===== src/rtl/div_issue_controller_if.sv =====
// Issue/divider/replay/flush signal bundle for div_issue_controller.
// slave = controller side, master = surrounding pipeline/divider side.
interface div_issue_controller_if #(
  parameter int unsigned AL_PTR_WIDTH = 6
);
  logic                    issueDiv;
  logic [AL_PTR_WIDTH-1:0] issuePtr;
  logic                    divFree;
  logic                    opReady;
  logic                    divFinished;
  logic                    replayGrant;
  logic                    flushValid;
  logic                    flushAll;
  logic [AL_PTR_WIDTH-1:0] flushHead;
  logic [AL_PTR_WIDTH-1:0] flushTail;
  logic                    divAcquire;
  logic [AL_PTR_WIDTH-1:0] acquirePtr;
  logic                    divReq;
  logic                    divRelease;
  logic                    issueBlock;
  logic                    replayReq;
  logic                    wdogErr;

  modport slave (
    input  issueDiv, issuePtr, divFree, opReady, divFinished, replayGrant,
           flushValid, flushAll, flushHead, flushTail,
    output divAcquire, acquirePtr, divReq, divRelease, issueBlock, replayReq,
           wdogErr
  );

  modport master (
    output issueDiv, issuePtr, divFree, opReady, divFinished, replayGrant,
           flushValid, flushAll, flushHead, flushTail,
    input  divAcquire, acquirePtr, divReq, divRelease, issueBlock, replayReq,
           wdogErr
  );
endinterface


===== src/rtl/div_issue_controller.sv =====
// Single-divider issue controller: acquire -> request -> replay -> release, with selective flush.
// Optional busy watchdog enabled by defining DIV_ISSUE_WATCHDOG_EN.
module div_issue_controller #(
  parameter int unsigned AL_PTR_WIDTH = 6,
  parameter int unsigned WDOG_LIMIT   = 255
) (
  input logic                   clk,
  input logic                   rst,
  div_issue_controller_if.slave bus
);

  typedef enum logic [1:0] {IDLE, ACQUIRED, REQUESTED, REPLAY} state_e;

  state_e                  state_q, state_d;
  logic [AL_PTR_WIDTH-1:0] heldPtr_q, heldPtr_d;
  logic                    acquire_ok;
  logic                    held_flush;

  // Range is [head, tail) and may wrap; head==tail is empty unless flushAll.
  function automatic logic flush_hit(input logic                    valid,
                                     input logic                    all,
                                     input logic [AL_PTR_WIDTH-1:0] head,
                                     input logic [AL_PTR_WIDTH-1:0] tail,
                                     input logic [AL_PTR_WIDTH-1:0] p);
    logic in_range;
    if (head <= tail) in_range = (p >= head) && (p < tail);
    else              in_range = (p >= head) || (p < tail);
    return valid && (all || in_range);
  endfunction

  always_comb begin
    acquire_ok = bus.issueDiv && bus.divFree &&
                 !flush_hit(bus.flushValid, bus.flushAll, bus.flushHead,
                            bus.flushTail, bus.issuePtr);
    held_flush = flush_hit(bus.flushValid, bus.flushAll, bus.flushHead,
                           bus.flushTail, heldPtr_q);
  end

  always_ff @(posedge clk) begin
    if (rst) begin
      state_q   <= IDLE;
      heldPtr_q <= '0;
    end else begin
      state_q   <= state_d;
      heldPtr_q <= heldPtr_d;
    end
  end

  always_comb begin
    state_d   = state_q;
    heldPtr_d = heldPtr_q;
    unique case (state_q)
      IDLE: begin
        if (acquire_ok) begin
          state_d   = ACQUIRED;
          heldPtr_d = bus.issuePtr;
        end
      end
      ACQUIRED: begin
        if (held_flush)       state_d = IDLE;
        else if (bus.opReady) state_d = REQUESTED;
      end
      REQUESTED: begin
        if (held_flush)           state_d = IDLE;
        else if (bus.divFinished) state_d = REPLAY;
      end
      REPLAY: begin
        if (held_flush || bus.replayGrant) state_d = IDLE;
      end
      default: state_d = IDLE;
    endcase
  end

`ifdef DIV_ISSUE_WATCHDOG_EN
  localparam int unsigned WCW = (WDOG_LIMIT < 2) ? 1 : $clog2(WDOG_LIMIT + 1);
  localparam logic [WCW-1:0] WLIM = WCW'(WDOG_LIMIT);

  logic [WCW-1:0] wcnt_q, wcnt_d;
  logic           werr_q, werr_d;

  always_comb begin
    wcnt_d = wcnt_q;
    werr_d = werr_q;
    if (state_q == ACQUIRED && state_d == REQUESTED) begin
      wcnt_d = '0;
    end else if (state_q == REQUESTED && wcnt_q != WLIM) begin
      wcnt_d = wcnt_q + 1'b1;
    end
    // Staying in REQUESTED means no divFinished and no flush this cycle.
    if (state_q == REQUESTED && state_d == REQUESTED && wcnt_d == WLIM) begin
      werr_d = 1'b1;
    end
  end

  always_ff @(posedge clk) begin
    if (rst) begin
      wcnt_q <= '0;
      werr_q <= 1'b0;
    end else begin
      wcnt_q <= wcnt_d;
      werr_q <= werr_d;
    end
  end
`endif

  always_comb begin
    bus.divAcquire = 1'b0;
    bus.acquirePtr = '0;
    bus.divReq     = 1'b0;
    bus.divRelease = 1'b0;
    bus.replayReq  = 1'b0;
    bus.issueBlock = 1'b0;
`ifdef DIV_ISSUE_WATCHDOG_EN
    bus.wdogErr    = werr_q;
`else
    bus.wdogErr    = 1'b0 && (WDOG_LIMIT == 0);
`endif
    if (!rst) begin
      bus.issueBlock = (state_q != IDLE);
      unique case (state_q)
        IDLE: begin
          if (acquire_ok) begin
            bus.divAcquire = 1'b1;
            bus.acquirePtr = bus.issuePtr;
          end
        end
        ACQUIRED:  bus.divReq = bus.opReady && !held_flush;
        REQUESTED: ;
        REPLAY: begin
          bus.replayReq  = !held_flush;
          bus.divRelease = bus.replayGrant && !held_flush;
        end
        default: ;
      endcase
    end
  end

endmodule


===== src/flat_wrapper.sv =====
// flat-port wrapper written by rule: the top's interface ports become plain ports
module div_issue_controller_flat 
#(
  parameter int unsigned AL_PTR_WIDTH = 6,
  parameter int unsigned WDOG_LIMIT   = 255
)
  (clk, rst, bus_issueDiv, bus_issuePtr, bus_divFree, bus_opReady, bus_divFinished, bus_replayGrant, bus_flushValid, bus_flushAll, bus_flushHead, bus_flushTail, bus_divAcquire, bus_acquirePtr, bus_divReq, bus_divRelease, bus_issueBlock, bus_replayReq, bus_wdogErr);
  div_issue_controller_if #(.AL_PTR_WIDTH(AL_PTR_WIDTH)) bus_i ();
  input logic clk;
  input logic rst;
  input wire logic [$bits(bus_i.issueDiv)-1:0] bus_issueDiv;
  input wire logic [$bits(bus_i.issuePtr)-1:0] bus_issuePtr;
  input wire logic [$bits(bus_i.divFree)-1:0] bus_divFree;
  input wire logic [$bits(bus_i.opReady)-1:0] bus_opReady;
  input wire logic [$bits(bus_i.divFinished)-1:0] bus_divFinished;
  input wire logic [$bits(bus_i.replayGrant)-1:0] bus_replayGrant;
  input wire logic [$bits(bus_i.flushValid)-1:0] bus_flushValid;
  input wire logic [$bits(bus_i.flushAll)-1:0] bus_flushAll;
  input wire logic [$bits(bus_i.flushHead)-1:0] bus_flushHead;
  input wire logic [$bits(bus_i.flushTail)-1:0] bus_flushTail;
  output wire logic [$bits(bus_i.divAcquire)-1:0] bus_divAcquire;
  output wire logic [$bits(bus_i.acquirePtr)-1:0] bus_acquirePtr;
  output wire logic [$bits(bus_i.divReq)-1:0] bus_divReq;
  output wire logic [$bits(bus_i.divRelease)-1:0] bus_divRelease;
  output wire logic [$bits(bus_i.issueBlock)-1:0] bus_issueBlock;
  output wire logic [$bits(bus_i.replayReq)-1:0] bus_replayReq;
  output wire logic [$bits(bus_i.wdogErr)-1:0] bus_wdogErr;
  assign bus_i.issueDiv = bus_issueDiv;
  assign bus_i.issuePtr = bus_issuePtr;
  assign bus_i.divFree = bus_divFree;
  assign bus_i.opReady = bus_opReady;
  assign bus_i.divFinished = bus_divFinished;
  assign bus_i.replayGrant = bus_replayGrant;
  assign bus_i.flushValid = bus_flushValid;
  assign bus_i.flushAll = bus_flushAll;
  assign bus_i.flushHead = bus_flushHead;
  assign bus_i.flushTail = bus_flushTail;
  assign bus_divAcquire = bus_i.divAcquire;
  assign bus_acquirePtr = bus_i.acquirePtr;
  assign bus_divReq = bus_i.divReq;
  assign bus_divRelease = bus_i.divRelease;
  assign bus_issueBlock = bus_i.issueBlock;
  assign bus_replayReq = bus_i.replayReq;
  assign bus_wdogErr = bus_i.wdogErr;
  div_issue_controller #(.AL_PTR_WIDTH(AL_PTR_WIDTH), .WDOG_LIMIT(WDOG_LIMIT)) u_core (.clk(clk), .rst(rst), .bus(bus_i));
endmodule

===== config.mk =====
export PLATFORM = asap7
export DESIGN_NAME = div_issue_controller_flat
export DESIGN_NICKNAME = d
export VERILOG_FILES = /design/src/rtl/div_issue_controller_if.sv /design/src/rtl/div_issue_controller.sv /design/src/flat_wrapper.sv
export SDC_FILE = /design/constraint.sdc
export NUM_CORES = 1
export LEC_CHECK = 0
export ABC_AREA = 1
export BUFFER_PORTS_ARGS = -buffer_cell BUFx2_ASAP7_75t_R
export CORE_ASPECT_RATIO = 0.9
export CORE_MARGIN = 2.5
export CORE_UTILIZATION = 55
export CORNER = WC
export DETAILED_ROUTE_END_ITERATION = 6
export PLACE_DENSITY = 0.79
export SKIP_CTS_REPAIR_TIMING = 1
export SLEW_MARGIN = 30
export SYNTH_ARGS = -nofsm -noshare
export SYNTH_HDL_FRONTEND = slang
export SYNTH_SLANG_ARGS = --single-unit

===== constraint.sdc =====
# times in ps, capacitances in fF
create_clock -name clk -period 1130 [get_ports clk]
set_clock_uncertainty 10 [all_clocks]
set_input_delay 113 -clock clk [delete_from_list [all_inputs] [get_ports clk]]
set_output_delay 113 -clock clk [all_outputs]
set_load 1 [all_outputs]

# After elaboration in Yosys (flattened, before gate mapping)
# Cells that the tools add are included.
# word_totals
word_cells	55
in_bits	27
regBits	8
output_inout_bits	12
# op_classes
eq_ne	7
n_reduce_logical	19
muxes	22
n_lt_le_gt_ge	5
# op_table
op	count
two-way mux 6 bit	3
>= comparator 6 bit	2
less-than comparator 6 bit	2
two-way mux 1 bit	12
two-way mux 2 bit	6
logical AND 1 bit	8
case mux 2 bit (4 select lines)	1
less-or-equal comparator 6 bit	1
inequality test 3 x 2 -> 1 bit (second input constant)	2
logical OR 1 bit	5
equality test 2 bit (second input constant)	2
inequality test 2 x 1 -> 1 bit (second input constant)	2
AND reduction 4 bit	1
equality test 2 x 1 -> 1 bit (second input constant)	1
logical NOT 1 bit	2
logical NOT 2 bit	1
AND reduction 2 bit	1
nonzero test 2 bit	1

# Depth between registers and ports, before layout
# Gate-level depths: netlist of the first run.
# depth
word_depth	10
mapped_depth	14

# Worst setup path before layout of the first run
# No wires, ideal clock.
# synth_path
path_kind	input port to output port
start	input port bus_flushHead[5]
end	output port bus_acquirePtr[0]
t_arrival_ps	458.3
n_path_buf	2
cell_stages	12
path_slack_ps	548.7
cell_sequence	BUFx6f > INVx5 > AOI22x1 > NAND3x1 > INVx2 > NOR2x2 > AOI21x1 > INVx2 > AOI21x1 > OR4x2 > BUFx12f > NOR2x2
# synth_between
elab_chain_len	10
elab_cells_between_ends	12
cone_classes	2 x order compare; 4 x mux; 6 x reduce/logical
# synth_rtl
item	line	source
start: declaration	flat_wrapper.sv:19	input wire logic [$bits(bus_i.flushHead)-1:0] bus_flushHead;
>= comparator 6 bit	div_issue_controller.sv:26, div_issue_controller.sv:27	
logical OR 1 bit or logical AND 1 bit (tied branches)	div_issue_controller.sv:27, div_issue_controller.sv:26	
two-way mux 1 bit *	div_issue_controller.sv:26	if (head <= tail) in_range = (p >= head) && (p < tail);
logical OR 1 bit *	div_issue_controller.sv:28	return valid && (all || in_range);
logical AND 1 bit *	div_issue_controller.sv:28	
logical NOT 1 bit *	div_issue_controller.sv:33	!flush_hit(bus.flushValid, bus.flushAll, bus.flushHead,
logical AND 1 bit *	div_issue_controller.sv:32	acquire_ok = bus.issueDiv && bus.divFree &&
two-way mux 6 bit *	div_issue_controller.sv:122	if (acquire_ok) begin
two-way mux 6 bit *	div_issue_controller.sv:120	unique case (state_q)
two-way mux 6 bit *	div_issue_controller.sv:118	if (!rst) begin
end: declaration	flat_wrapper.sv:22	output wire logic [$bits(bus_i.acquirePtr)-1:0] bus_acquirePtr;
# Mark *: on every way between the ends. The rest lies on a longest branch, timed or not.

# Worst setup path after layout of the first run
# layout_path
start	input port bus_flushHead[3]
end	output port bus_acquirePtr[4]
# The elaborated chain is that of the path after synthesis.

==> qor.txt, run 1 <==
outcome: completed
# setup viols final: 0
Top delay family on crit path: simple AND/OR/NAND/NOR gates
worst hold path depth: 2
fin nets: 295
MaxCap Viol Count: 0
gpl congestion: 0.494
Startpoint Class: input port
Tmin final: 681 ps
Longest Clk Path Bufs: 2
worst-skew pair later-pin latency: 55 ps
ANT nets after route: 0
# port buffers: 37
max-slew violation count: 0
PwrDens: 1320 mW/mm^2
Worst R2R Path Depth: 12
RSZ-0062 raised after global routing: no
Hold WC Path Type: in -> reg
Yosys top cell by area: NAND2x1
fin cells: 312
Vias/cell: 5.99
core box area: 44.6 um^2
Worst Path Class, Setup: in -> out
share of cells above drive strength 1: 0.323
# rows: 23
Hold EP: u_core.state_q[1]
post-synthesis xor/xnor area fraction: 0.0747
Leak: 310 nW
FMAX: 1.47 GHz
DRC Markers: 0
slew margin rel.: 0.513
maximum VDD drop: 0.441 mV
Crit. End Element: primary output
post-synthesis sequential area ratio: 0.0892
die height: 11.5 um
Worst Path Max Fanout: 13
setup ws final: 449 ps
slowest stage delay, CP: 127 ps
Vias: 1,869
synth warn: 1
Critical Path RT: 1007 ps
slowest stage cell on the critical path: OR4x2
first-pass GRT wire length: 825 um
clk slew on worst S/H paths: 22 ps
Gate Count Post-Synth: 240
full die area: 142 um^2
Yosys reg bits: 8
Setup Total Neg Slack: 0 ps
syn nets: 267
Hold Crit Start: rst
CTS Buf Count: 3
Area after DPL: 28.3 um^2
Worst-Margin Slew: 156 ps
n_diodes: 0
combined buffer and inverter count along the critical path: 5
chip width: 12.3 um
fin crit share: 0.603
vias in the first global route: 1,816
starting density of the core: 0.586
CTS sink cnt: 8
largest cells by area after synthesis: NAND2x1 12%, OAI21x1 11%, NOR2x1 11%
initial detailed-routing violation count: 21
pin count of the biggest net entering global routing: 14
post-synth cell types: 35
WL/cell: 1.59 um
simple-gate portion of the synthesized area: 0.381
post-synthesis adder-cell area fraction: 0.00502
hpwl dp: 453 um
H-tree depth: 1
Post-Synthesis Mean Instance Area: 0.109 um^2
Area Growth Syn to Fin: 9.03%
arrival time at the worst endpoint: 558 ps
pre-CTS setup slack: 451 ps
Root Driver: BUFx2
Total Routing Usage GR: 0.0434
final instance area: 28.5 um^2
Post-Route WL: 495 um
DP Cell Count: 309
I/O pin cnt: 39
CP cell instances: BUFx2 > INVx6 > NAND2x2 > OAI21x1 > INVx2 > OAI21x1 > AOI21x1 > AOI21x1 > INVx2 > AOI21x1 > OR4x2 > NOR2x2 > BUFx2
top cell type's share of synthesized area: 0.117
Final Hold Vio Count: 0
R2R setup slack: 605 ps
post-synthesis compound-gate area fraction: 0.286
Worst R2R End: u_core.state_q[0]
worst r2r src: u_core.heldPtr_q[3]
Remaining Overflow, GRT: 0
largest family of logic cells by synthesized area: simple AND/OR/NAND/NOR gates
CTS tree: built
most used cell along the critical path: AOI21x1
Synth Cell Area: 26.2 um^2
drt pass-1 iters: 3
==> layout make-up <==
class | count | area, um^2
clock buffer | 3 | 0.219
fill | 279 | 16.1
inverter | 45 | 2.35
multi-input combinational | 172 | 19.5
sequential | 8 | 2.33
tap | 46 | 1.34
tie | 1 | 0.0437
timing repair buffer | 37 | 2.70
==> cells in the mapped netlist, drive strengths merged <==
| library cell | instances |
|---|---|
| AOI21 | 21 |
| NAND2 | 38 |
| AND3 | 2 |
| NOR2 | 40 |
| BUF | 14 |
| OA21 | 1 |
| MAJ | 1 |
| NOR3 | 3 |
| XOR2 | 6 |
| TIELO | 1 |
| OAI22 | 9 |
| AOI22 | 3 |
| AO21 | 1 |
| OR4 | 1 |
| AND2 | 6 |
| OAI21 | 25 |
| INV | 45 |
| AOI211 | 1 |
| DFFHQN | 8 |
| XNOR2 | 6 |
| NAND3 | 7 |
| OR3 | 1 |
==> logic make-up after synthesis <==
group,count (synthesis)
AO/OA/AOI/OAI,61
flip-flops,8
adder cells (fa/ha/maj),1
buffers and inverters,59
AND/OR/NAND/NOR,98
XOR/XNOR,12
other,1
==> power breakdown <==
| group | switching [W] | total [W] | internal (W) |
|---|---|---|---|
| sequential | 0.00000126 | 0.00000925 | 0.00000796 |
| clock | 0.00000208 | 0.00000419 | 0.00000210 |
| combinational | 0.0000148 | 0.0000243 | 0.00000922 |
==> per-stage QoR <==
stage,util,hold slack [ps],power [W]
CTS,0.639,72.2,0.0000380
global placement,0.635,75.0,0.0000337
finish,0.639,72.9,0.0000377
floorplan,-,72.2,0.0000310
detailed placement,0.635,74.9,0.0000339
global route,0.639,72.3,0.0000396
==> flip-flops by register name, summed over array words and instances (netlist names) <==
signal            cells
u_core.state_q        2
u_core.heldPtr_q      6
==> cell usage in the layout (no fill, tap or decap), types with 6 or more instances in the layout <==
master / instances
NOR2x2: 8
NOR2x1: 32
AND2x2: 6
INVx1: 29
AOI21x1: 21
INVx2: 12
BUFx2: 40
NAND3x1: 7
DFFHQNx1: 8
NAND2x1: 35
OAI21x1: 25
OAI22x1: 9
==> worst max path at each step <==
| stage | start | to | depth (start not counted) |
|---|---|---|---|
| after floorplan | bus_flushHead[5] | bus_acquirePtr[0] | 12 |
| after global placement | bus_flushHead[3] | bus_acquirePtr[4] | 13 |
| after detailed placement | bus_flushHead[3] | bus_acquirePtr[1] | 13 |
| after CTS | bus_flushHead[3] | bus_acquirePtr[1] | 13 |
| after global routing | bus_flushHead[3] | bus_acquirePtr[3] | 13 |
| final | bus_flushHead[3] | bus_acquirePtr[4] | 13 |
==> layer usage <==
metal	routed length [um]	GRT usage
M7	0	0
M6	0	0
M5	35	0.0204
M4	58	0.0223
M3	214	0.0751
M2	186	0.0952
Note: power is estimated with default switching activity, not from simulation.
==> run 2: changes to the inputs <==
==> constraint.sdc (replaced) <==
# times in ps, capacitances in fF
create_clock -name clk -period 668 [get_ports clk]
set_clock_uncertainty 10 [all_clocks]
set_input_delay 66.8 -clock clk [delete_from_list [all_inputs] [get_ports clk]]
set_output_delay 66.8 -clock clk [all_outputs]
set_load 1 [all_outputs]
==> run 2 against run 1 <==
Clock power increased by 68%. Core utilization stayed put. Setup slack lost 390 ps. Wire length decreased by 0.20%. Critical path depth fell by 4. Count of clock-buffer cells in the layout unchanged. Global-route usage is 0.11 points lower. Total power up 69%. Die area did not move. Combinational power is 69% higher. Highest routed layer unchanged.
==> qor.txt, run 2 (synthesized netlist as in run 1, its figures left out) <==
die height: 11.5 um (unchanged)
Largest register FFs: 6 (unchanged)
sequential cell area: 2.33 um^2 (unchanged)
R2R setup slack: 144 ps (-461 ps)
arrival time at the worst endpoint: 535 ps (-23 ps)
first-pass GRT wire length: 794 um (-3.8%)
# setup viols final: 0 (unchanged)
worst-skew pair later-pin latency: 54 ps (about the same)
clk slew on worst S/H paths: 22 ps (about the same)
Root Driver: BUFx2
Remaining Overflow, GRT: 0 (unchanged)
Top reg by flops: u_core.heldPtr_q
RSZ-0062 raised after global routing: no
# port buffers: 37 (unchanged)
Area Growth Syn to Fin: 9.03% (unchanged)
share of cells above drive strength 1: 0.323 (unchanged)
Hold WC Path Type: in -> reg
Longest Clk Path Bufs: 2 (unchanged)
H-tree depth: 1 (unchanged)
outcome: completed
CTS Buf Count: 3 (unchanged)
Post-Route WL: 494 um (-0.20%)
I/O pin cnt: 39 (unchanged)
Switching Share: 0.482 (+0.00184)
Comb pwr share: 0.644 (about the same)
n_diodes: 0 (unchanged)
CP cell instances: XNOR2x2 > NOR2x1 > NAND2x1 > OAI21x1 > AOI21x1 > OAI21x1 > AND3x1 > AND2x2 > BUFx2
PwrDens: 2230 mW/mm^2 (+69%)
DRC Markers: 0 (unchanged)
Hold Crit Start: rst
most common cell after layout, fill and taps aside: BUFx2
Int Pwr: 0.0000326 W (+69%)
Hold EP: u_core.state_q[1]
gpl congestion: 0.494 (about the same)
chip width: 12.3 um (unchanged)
Seq pwr share: 0.245 (about the same)
Worst-Margin Slew: 155 ps (-1.08 ps)
Total Routing Usage GR: 0.0423 (-0.00112)
Startpoint Class: register
Top delay family on crit path: simple AND/OR/NAND/NOR gates
hpwl dp: 450 um (-0.55%)
Crit. End Element: primary output
Worst R2R Path Depth: 12 (unchanged)
slowest stage cell on the critical path: DFFHQNx1
Worst Path Max Fanout: 9 (-4)
Vias/cell: 6.09 (+1.7%)
combined buffer and inverter count along the critical path: 1 (-4)
# rows: 23 (unchanged)
MaxCap Viol Count: 0 (unchanged)
maximum VDD drop: 0.648 mV (+47%)
slowest stage delay, CP: 137 ps (+9 ps)
FMAX: 1.63 GHz
fin crit share: 0.916
core box area: 44.6 um^2 (unchanged)
biggest regs: u_core.heldPtr_q (6), u_core.state_q (2)
most used cell along the critical path: OAI21x1
Worst Path Class, Setup: reg -> out
full die area: 142 um^2 (unchanged)
Worst R2R End: u_core.state_q[0]
Vias: 1,900 (+1.7%)
CTS sink cnt: 8 (unchanged)
Tmin final: 612 ps
Setup Total Neg Slack: 0 ps (unchanged)
drt pass-1 iters: 2 (-1)
Leak: 310 nW (unchanged)
Fillers: 278 (-0.36%)
initial detailed-routing violation count: 21 (unchanged)
vias in the first global route: 1,800 (-0.88%)
clock power share: 0.110 (about the same)
worst r2r src: u_core.heldPtr_q[3]
Critical Path RT: 591 ps (-416 ps)
Final Hold Vio Count: 0 (unchanged)
Psw: 0.0000307 W (+69%)
starting density of the core: 0.586 (unchanged)
slew margin rel.: 0.516 (+0.00339)
WL/cell: 1.58 um (-0.20%)
worst hold path depth: 2 (unchanged)
ANT nets after route: 0 (unchanged)
pin count of the biggest net entering global routing: 14 (unchanged)
utilization after layout: 0.639 (unchanged)
most frequent cells in the layout: 40 x BUFx2, 35 x NAND2x1, 32 x NOR2x1, 29 x INVx1, 25 x OAI21x1
worst hold slack: 26.3 ps (-46.7 ps)
CTS tree: built
max-slew violation count: 0 (unchanged)
Multi-input gate area: 19.5 um^2 (unchanged)
fin nets: 295 (unchanged)
-- run 2: per-layer routing --
| layer | vias to the layer above | track usage | wire, um |
|---|---|---|---|
| M2 | 989 | 0.0917 | 190 |
| M3 | 89 | 0.0730 | 209 |
| M1 | 798 | - | - |
| M4 | 24 | 0.0229 | 57 |
| M6 | 0 | 0 | 0 |
| M5 | 0 | 0.0201 | 36 |
| M7 | - | 0 | 0 |
-- run 2: worst reg2reg max path, stage by stage (launching register included) --
cell and delay [ps]:
DFFHQNx1 128, NAND2x1 66, NAND2x1 24, NOR2x1 26, NAND2x1 19, OAI21x1 30
AOI21x1 25, AOI21x1 56, NOR2x1 41, NAND2x1 27, NAND2x1 24, OAI21x1 24
AOI21x1 18
-- run 2: final cells by class --
class                      instances  share of cell area
timing repair buffer              37              0.0946
tap                               46              0.0470
tie                                1             0.00153
clock buffer                       3             0.00767
sequential                         8              0.0818
inverter                          45              0.0823
multi-input combinational        172               0.685
-- run 2: power by group through the flow --
stage                     logic [W]  clock network, W  registers (W)
after floorplan           0.0000374                 0      0.0000149
after global placement    0.0000408                 0      0.0000160
after detailed placement  0.0000412                 0      0.0000160
after CTS                 0.0000413        0.00000723      0.0000156
after global routing      0.0000433        0.00000766      0.0000157
final                     0.0000410        0.00000702      0.0000156
-- run 2: worst max-delay path by stage --
stage / from / slack (ps) / end / cells past startpoint
after global routing: u_core.heldPtr_q[3] / 34 / bus_divReq / 10
after floorplan: bus_flushHead[5] / 179 / bus_acquirePtr[0] / 12
after global placement: bus_flushHead[3] / 85 / bus_acquirePtr[4] / 13
after detailed placement: bus_flushHead[3] / 79 / bus_acquirePtr[1] / 13
final: u_core.heldPtr_q[5] / 56 / bus_divRelease / 9
after CTS: u_core.heldPtr_q[5] / 55 / bus_divRelease / 9
-- run 2: through the flow --
step	setup slack (ps)	area, um^2	total power (W)	std cells
6_report	56.3	28.5	0.0000636	312
5_1_grt	34.5	28.5	0.0000666	312
4_1_cts	54.8	28.5	0.0000641	312
3_5_place_dp	79.0	28.3	0.0000571	309
3_3_place_gp	85.2	28.3	0.0000567	309
2_1_floorplan	179	26.2	0.0000523	240
==> run 3: changes to the inputs <==
--- a/config.mk
+++ b/config.mk
@@ -5,14 +5,13 @@
 export SDC_FILE = /design/constraint.sdc
 export NUM_CORES = 1
 export LEC_CHECK = 0
-export ABC_AREA = 1
 export BUFFER_PORTS_ARGS = -buffer_cell BUFx2_ASAP7_75t_R
 export CORE_ASPECT_RATIO = 0.9
 export CORE_MARGIN = 2.5
-export CORE_UTILIZATION = 55
+export CORE_UTILIZATION = 35
 export CORNER = WC
 export DETAILED_ROUTE_END_ITERATION = 6
-export PLACE_DENSITY = 0.79
+export PLACE_DENSITY = 0.58
 export SKIP_CTS_REPAIR_TIMING = 1
 export SLEW_MARGIN = 30
 export SYNTH_ARGS = -nofsm -noshare
==> run 3 against run 2 <==
Hold slack better by 13 ps. Via count down 28%. Fmax up 6.9%. Sequential cell count unchanged. Critical path depth unchanged. Global-route usage down 0.67 points. Largest power group unchanged. Sequential share of layout area up 3.7 points. Count of clock-buffer cells in the layout unchanged. Wire length down 16%. Die area down 2.3%.
==> qor.txt, run 3 <==
outcome: completed
# port buffers: 37 (unchanged)
Psw: 0.0000136 W (-56%)
FMAX: 1.75 GHz (+6.9%)
Worst Path Max Fanout: 4 (-5)
final instance area: 19.7 um^2 (-31%)
worst-skew pair later-pin latency: 55 ps (about the same)
setup ws final: 95.6 ps (+39.3 ps)
MaxCap Viol Count: 0 (unchanged)
Top reg by flops: u_core.heldPtr_q
pin count of the biggest net entering global routing: 15 (+1)
WL/cell: 1.94 um (+22%)
hpwl dp: 352 um (-22%)
CTS tree: built
Seq pwr share: 0.334 (+0.089)
overall power: 0.0000396 W (-38%)
biggest regs: u_core.heldPtr_q (6), u_core.state_q (2)
Critical Path RT: 591 ps (about the same)
most frequent cells in the layout: 41 x BUFx2, 20 x INVx1, 9 x AND3x1, 9 x OA31x2
clock power share: 0.179 (+0.069)
Tmin final: 572 ps (-39.3 ps)
most used cell along the critical path: MAJx2
initial detailed-routing violation count: 16 (-24%)
Largest register FFs: 6 (unchanged)
Int Pwr: 0.0000258 W (-21%)
ys async rst share: 0 (unchanged)
H-tree depth: 1 (unchanged)
Hold Crit Start: rst
post-synthesis adder-cell area fraction: 0.0656 (+0.0606)
Comb pwr share: 0.487 (-0.157)
post-synthesis sequential area ratio: 0.146 (+0.0567)
Remaining Overflow, GRT: 0 (unchanged)
most common cell after layout, fill and taps aside: BUFx2
Total Routing Usage GR: 0.0355 (-0.00671)
chip width: 12.1 um (-1.2%)
grt M3 use: 0.0638 (-0.00915)
share of cells above drive strength 1: 0.527 (+0.204)
CTS sink cnt: 8 (unchanged)
vias in the first global route: 1,277 (-29%)
Main synth FF type: DFFHQNx1
post-synthesis compound-gate area fraction: 0.458 (+0.172)
Vias/cell: 6.45 (+5.9%)
RSZ-0062 raised after global routing: no
DRC Markers: 0 (unchanged)
Crit. End Element: primary output
# rows: 23 (unchanged)
Area after DPL: 19.4 um^2 (-31%)
fin nets: 196 (-34%)
Yosys top cell by area: DFFHQNx1
Leak: 214 nW (-31%)
post-synthesis xor/xnor area fraction: 0.0201 (-0.0546)
M3 wire len: 182 um (-13%)
M2 GRT Util: 0.0674 (-0.0244)
wire length on M2: 142 um (-25%)
Post-Route WL: 413 um (-16%)
Startpoint Class: register
worst r2r src: u_core.heldPtr_q[1]
synth warn: 1 (unchanged)
worst setup path startpoint: u_core.heldPtr_q[3]
M4 WL post-DR: 56 um (-1.8%)
clk slew on worst S/H paths: 23 ps (+2 ps)
Root Driver: BUFx2
# setup viols final: 0 (unchanged)
Worst-Margin Slew: 154 ps (-1.01 ps)
fin crit share: 0.857 (-0.0589)
syn nets: 161 (-40%)
max-slew violation count: 0 (unchanged)
I/O pin cnt: 39 (unchanged)
GRT Max-Usage Layer: M2
slowest stage delay, CP: 98 ps (-39 ps)
die height: 11.4 um (-1.1%)
Hold WC Path Type: in -> reg
drt pass-1 iters: 2 (unchanged)
slew margin rel.: 0.519 (+0.00314)
Setup Total Neg Slack: 0 ps (unchanged)
Yosys reg bits: 8 (unchanged)
Worst Path Class, Setup: reg -> out
simple-gate portion of the synthesized area: 0.205 (-0.176)
M4 Usage GRT: 0.0264 (+0.00354)
top cells by count, synth: 20 x INVx1, 9 x AND3x1, 9 x OA31x2
top-count cell post-synth: INVx1
Top delay family on crit path: adder cells
first-pass GRT wire length: 636 um (-20%)
CP cell instances: AND2x2 > MAJx2 > MAJx2 > AO21x1 > MAJx2 > AOI21x1 > NOR2x1 > AND4x1 > BUFx2
Longest Clk Path Bufs: 2 (unchanged)
Synth Cell Area: 16.0 um^2 (-39%)
Final Hold Vio Count: 0 (unchanged)
pre-CTS setup slack: 114 ps (+34.8 ps)
Area Growth Syn to Fin: 23.0%
full die area: 138 um^2 (-2.3%)
gpl congestion: 0.485 (-1.9%)
Post-Synthesis Mean Instance Area: 0.119 um^2 (+9.5%)
ANT nets after route: 0 (unchanged)
Switching Share: 0.343 (-0.139)
Gate Count Post-Synth: 134 (-44%)
Vias: 1,373 (-28%)
top cell type's share of synthesized area: 0.146 (+0.0288)
largest family of logic cells by synthesized area: compound AO/OA/AOI/OAI gates
combined buffer and inverter count along the critical path: 1 (unchanged)
slowest stage cell on the critical path: DFFHQNx1
CTS Buf Count: 3 (unchanged)
post-synth cell types: 30 (-14%)
arrival time at the worst endpoint: 496 ps (-39 ps)
PwrDens: 2010 mW/mm^2 (-9.8%)
maximum VDD drop: 0.578 mV (-11%)
n_diodes: 0 (unchanged)
largest cells by area after synthesis: DFFHQNx1 15%, OA31x2 12%, AOI211x1 6.6%
starting density of the core: 0.364 (-0.222)
core box area: 43.9 um^2 (-1.5%)
==> run 3: cell count changes in the layout (fill, tap and decap cells not counted), moves of 8 or more <==
cell and change:
OAI22x1 -8, INVx2 -10, OA31x2 +9, NOR2x1 -28, NOR2x2 -8, OAI21x1 -23, AOI21x1 -18, NAND2x1 -32
INVx1 -9
==> run 3: cell type report <==
type,count,area (um^2)
clock buffer,3,0.219
fill,220,24.3
tie,1,0.0437
tap,46,1.34
multi-input combinational,95,12.0
timing repair buffer,38,2.77
inverter,22,0.991
sequential,8,2.33
==> run 3: metrics by stage <==
step	cells	utilization	hold WS, ps
3_3_place_gp	210	0.443	101
6_report	213	0.448	39.7
2_1_floorplan	134	-	69.0
5_1_grt	213	0.448	40.3
3_5_place_dp	210	0.443	100
4_1_cts	213	0.448	39.4
==> run 3: worst paths after layout <==
| path | end | slack, ps | depth (start not counted) |
|---|---|---|---|
| setup reg to reg | u_core.state_q[1] | 245 | 8 |
| setup / recovery | bus_divReq | 96 | 9 |
| hold reg to reg | u_core.heldPtr_q[0] | 99 | 2 |
| hold / removal | u_core.heldPtr_q[3] | 40 | 2 |
==> run 3: metal layers <==
layer,up-vias,share of wire
M2,712,0.34
M3,83,0.44
M4,26,0.14
M6,0,0
M5,0,0.077
M7,-,0
M1,552,-
==> run 3: cells by family after synthesis <==
logic type / after synthesis
buffers and inverters: 30
XOR/XNOR: 2
AO/OA/AOI/OAI: 51
other: 1
AND/OR/NAND/NOR: 34
flip-flops: 8
adder cells (fa/ha/maj): 8
==> run 3: power groups by stage <==
stage	clock (W)	combinational (W)	sequential, W
2_1_floorplan	0	0.0000151	0.0000133
3_3_place_gp	0	0.0000191	0.0000136
3_5_place_dp	0	0.0000192	0.0000136
4_1_cts	0.00000714	0.0000193	0.0000132
5_1_grt	0.00000757	0.0000202	0.0000133
6_report	0.00000710	0.0000193	0.0000132
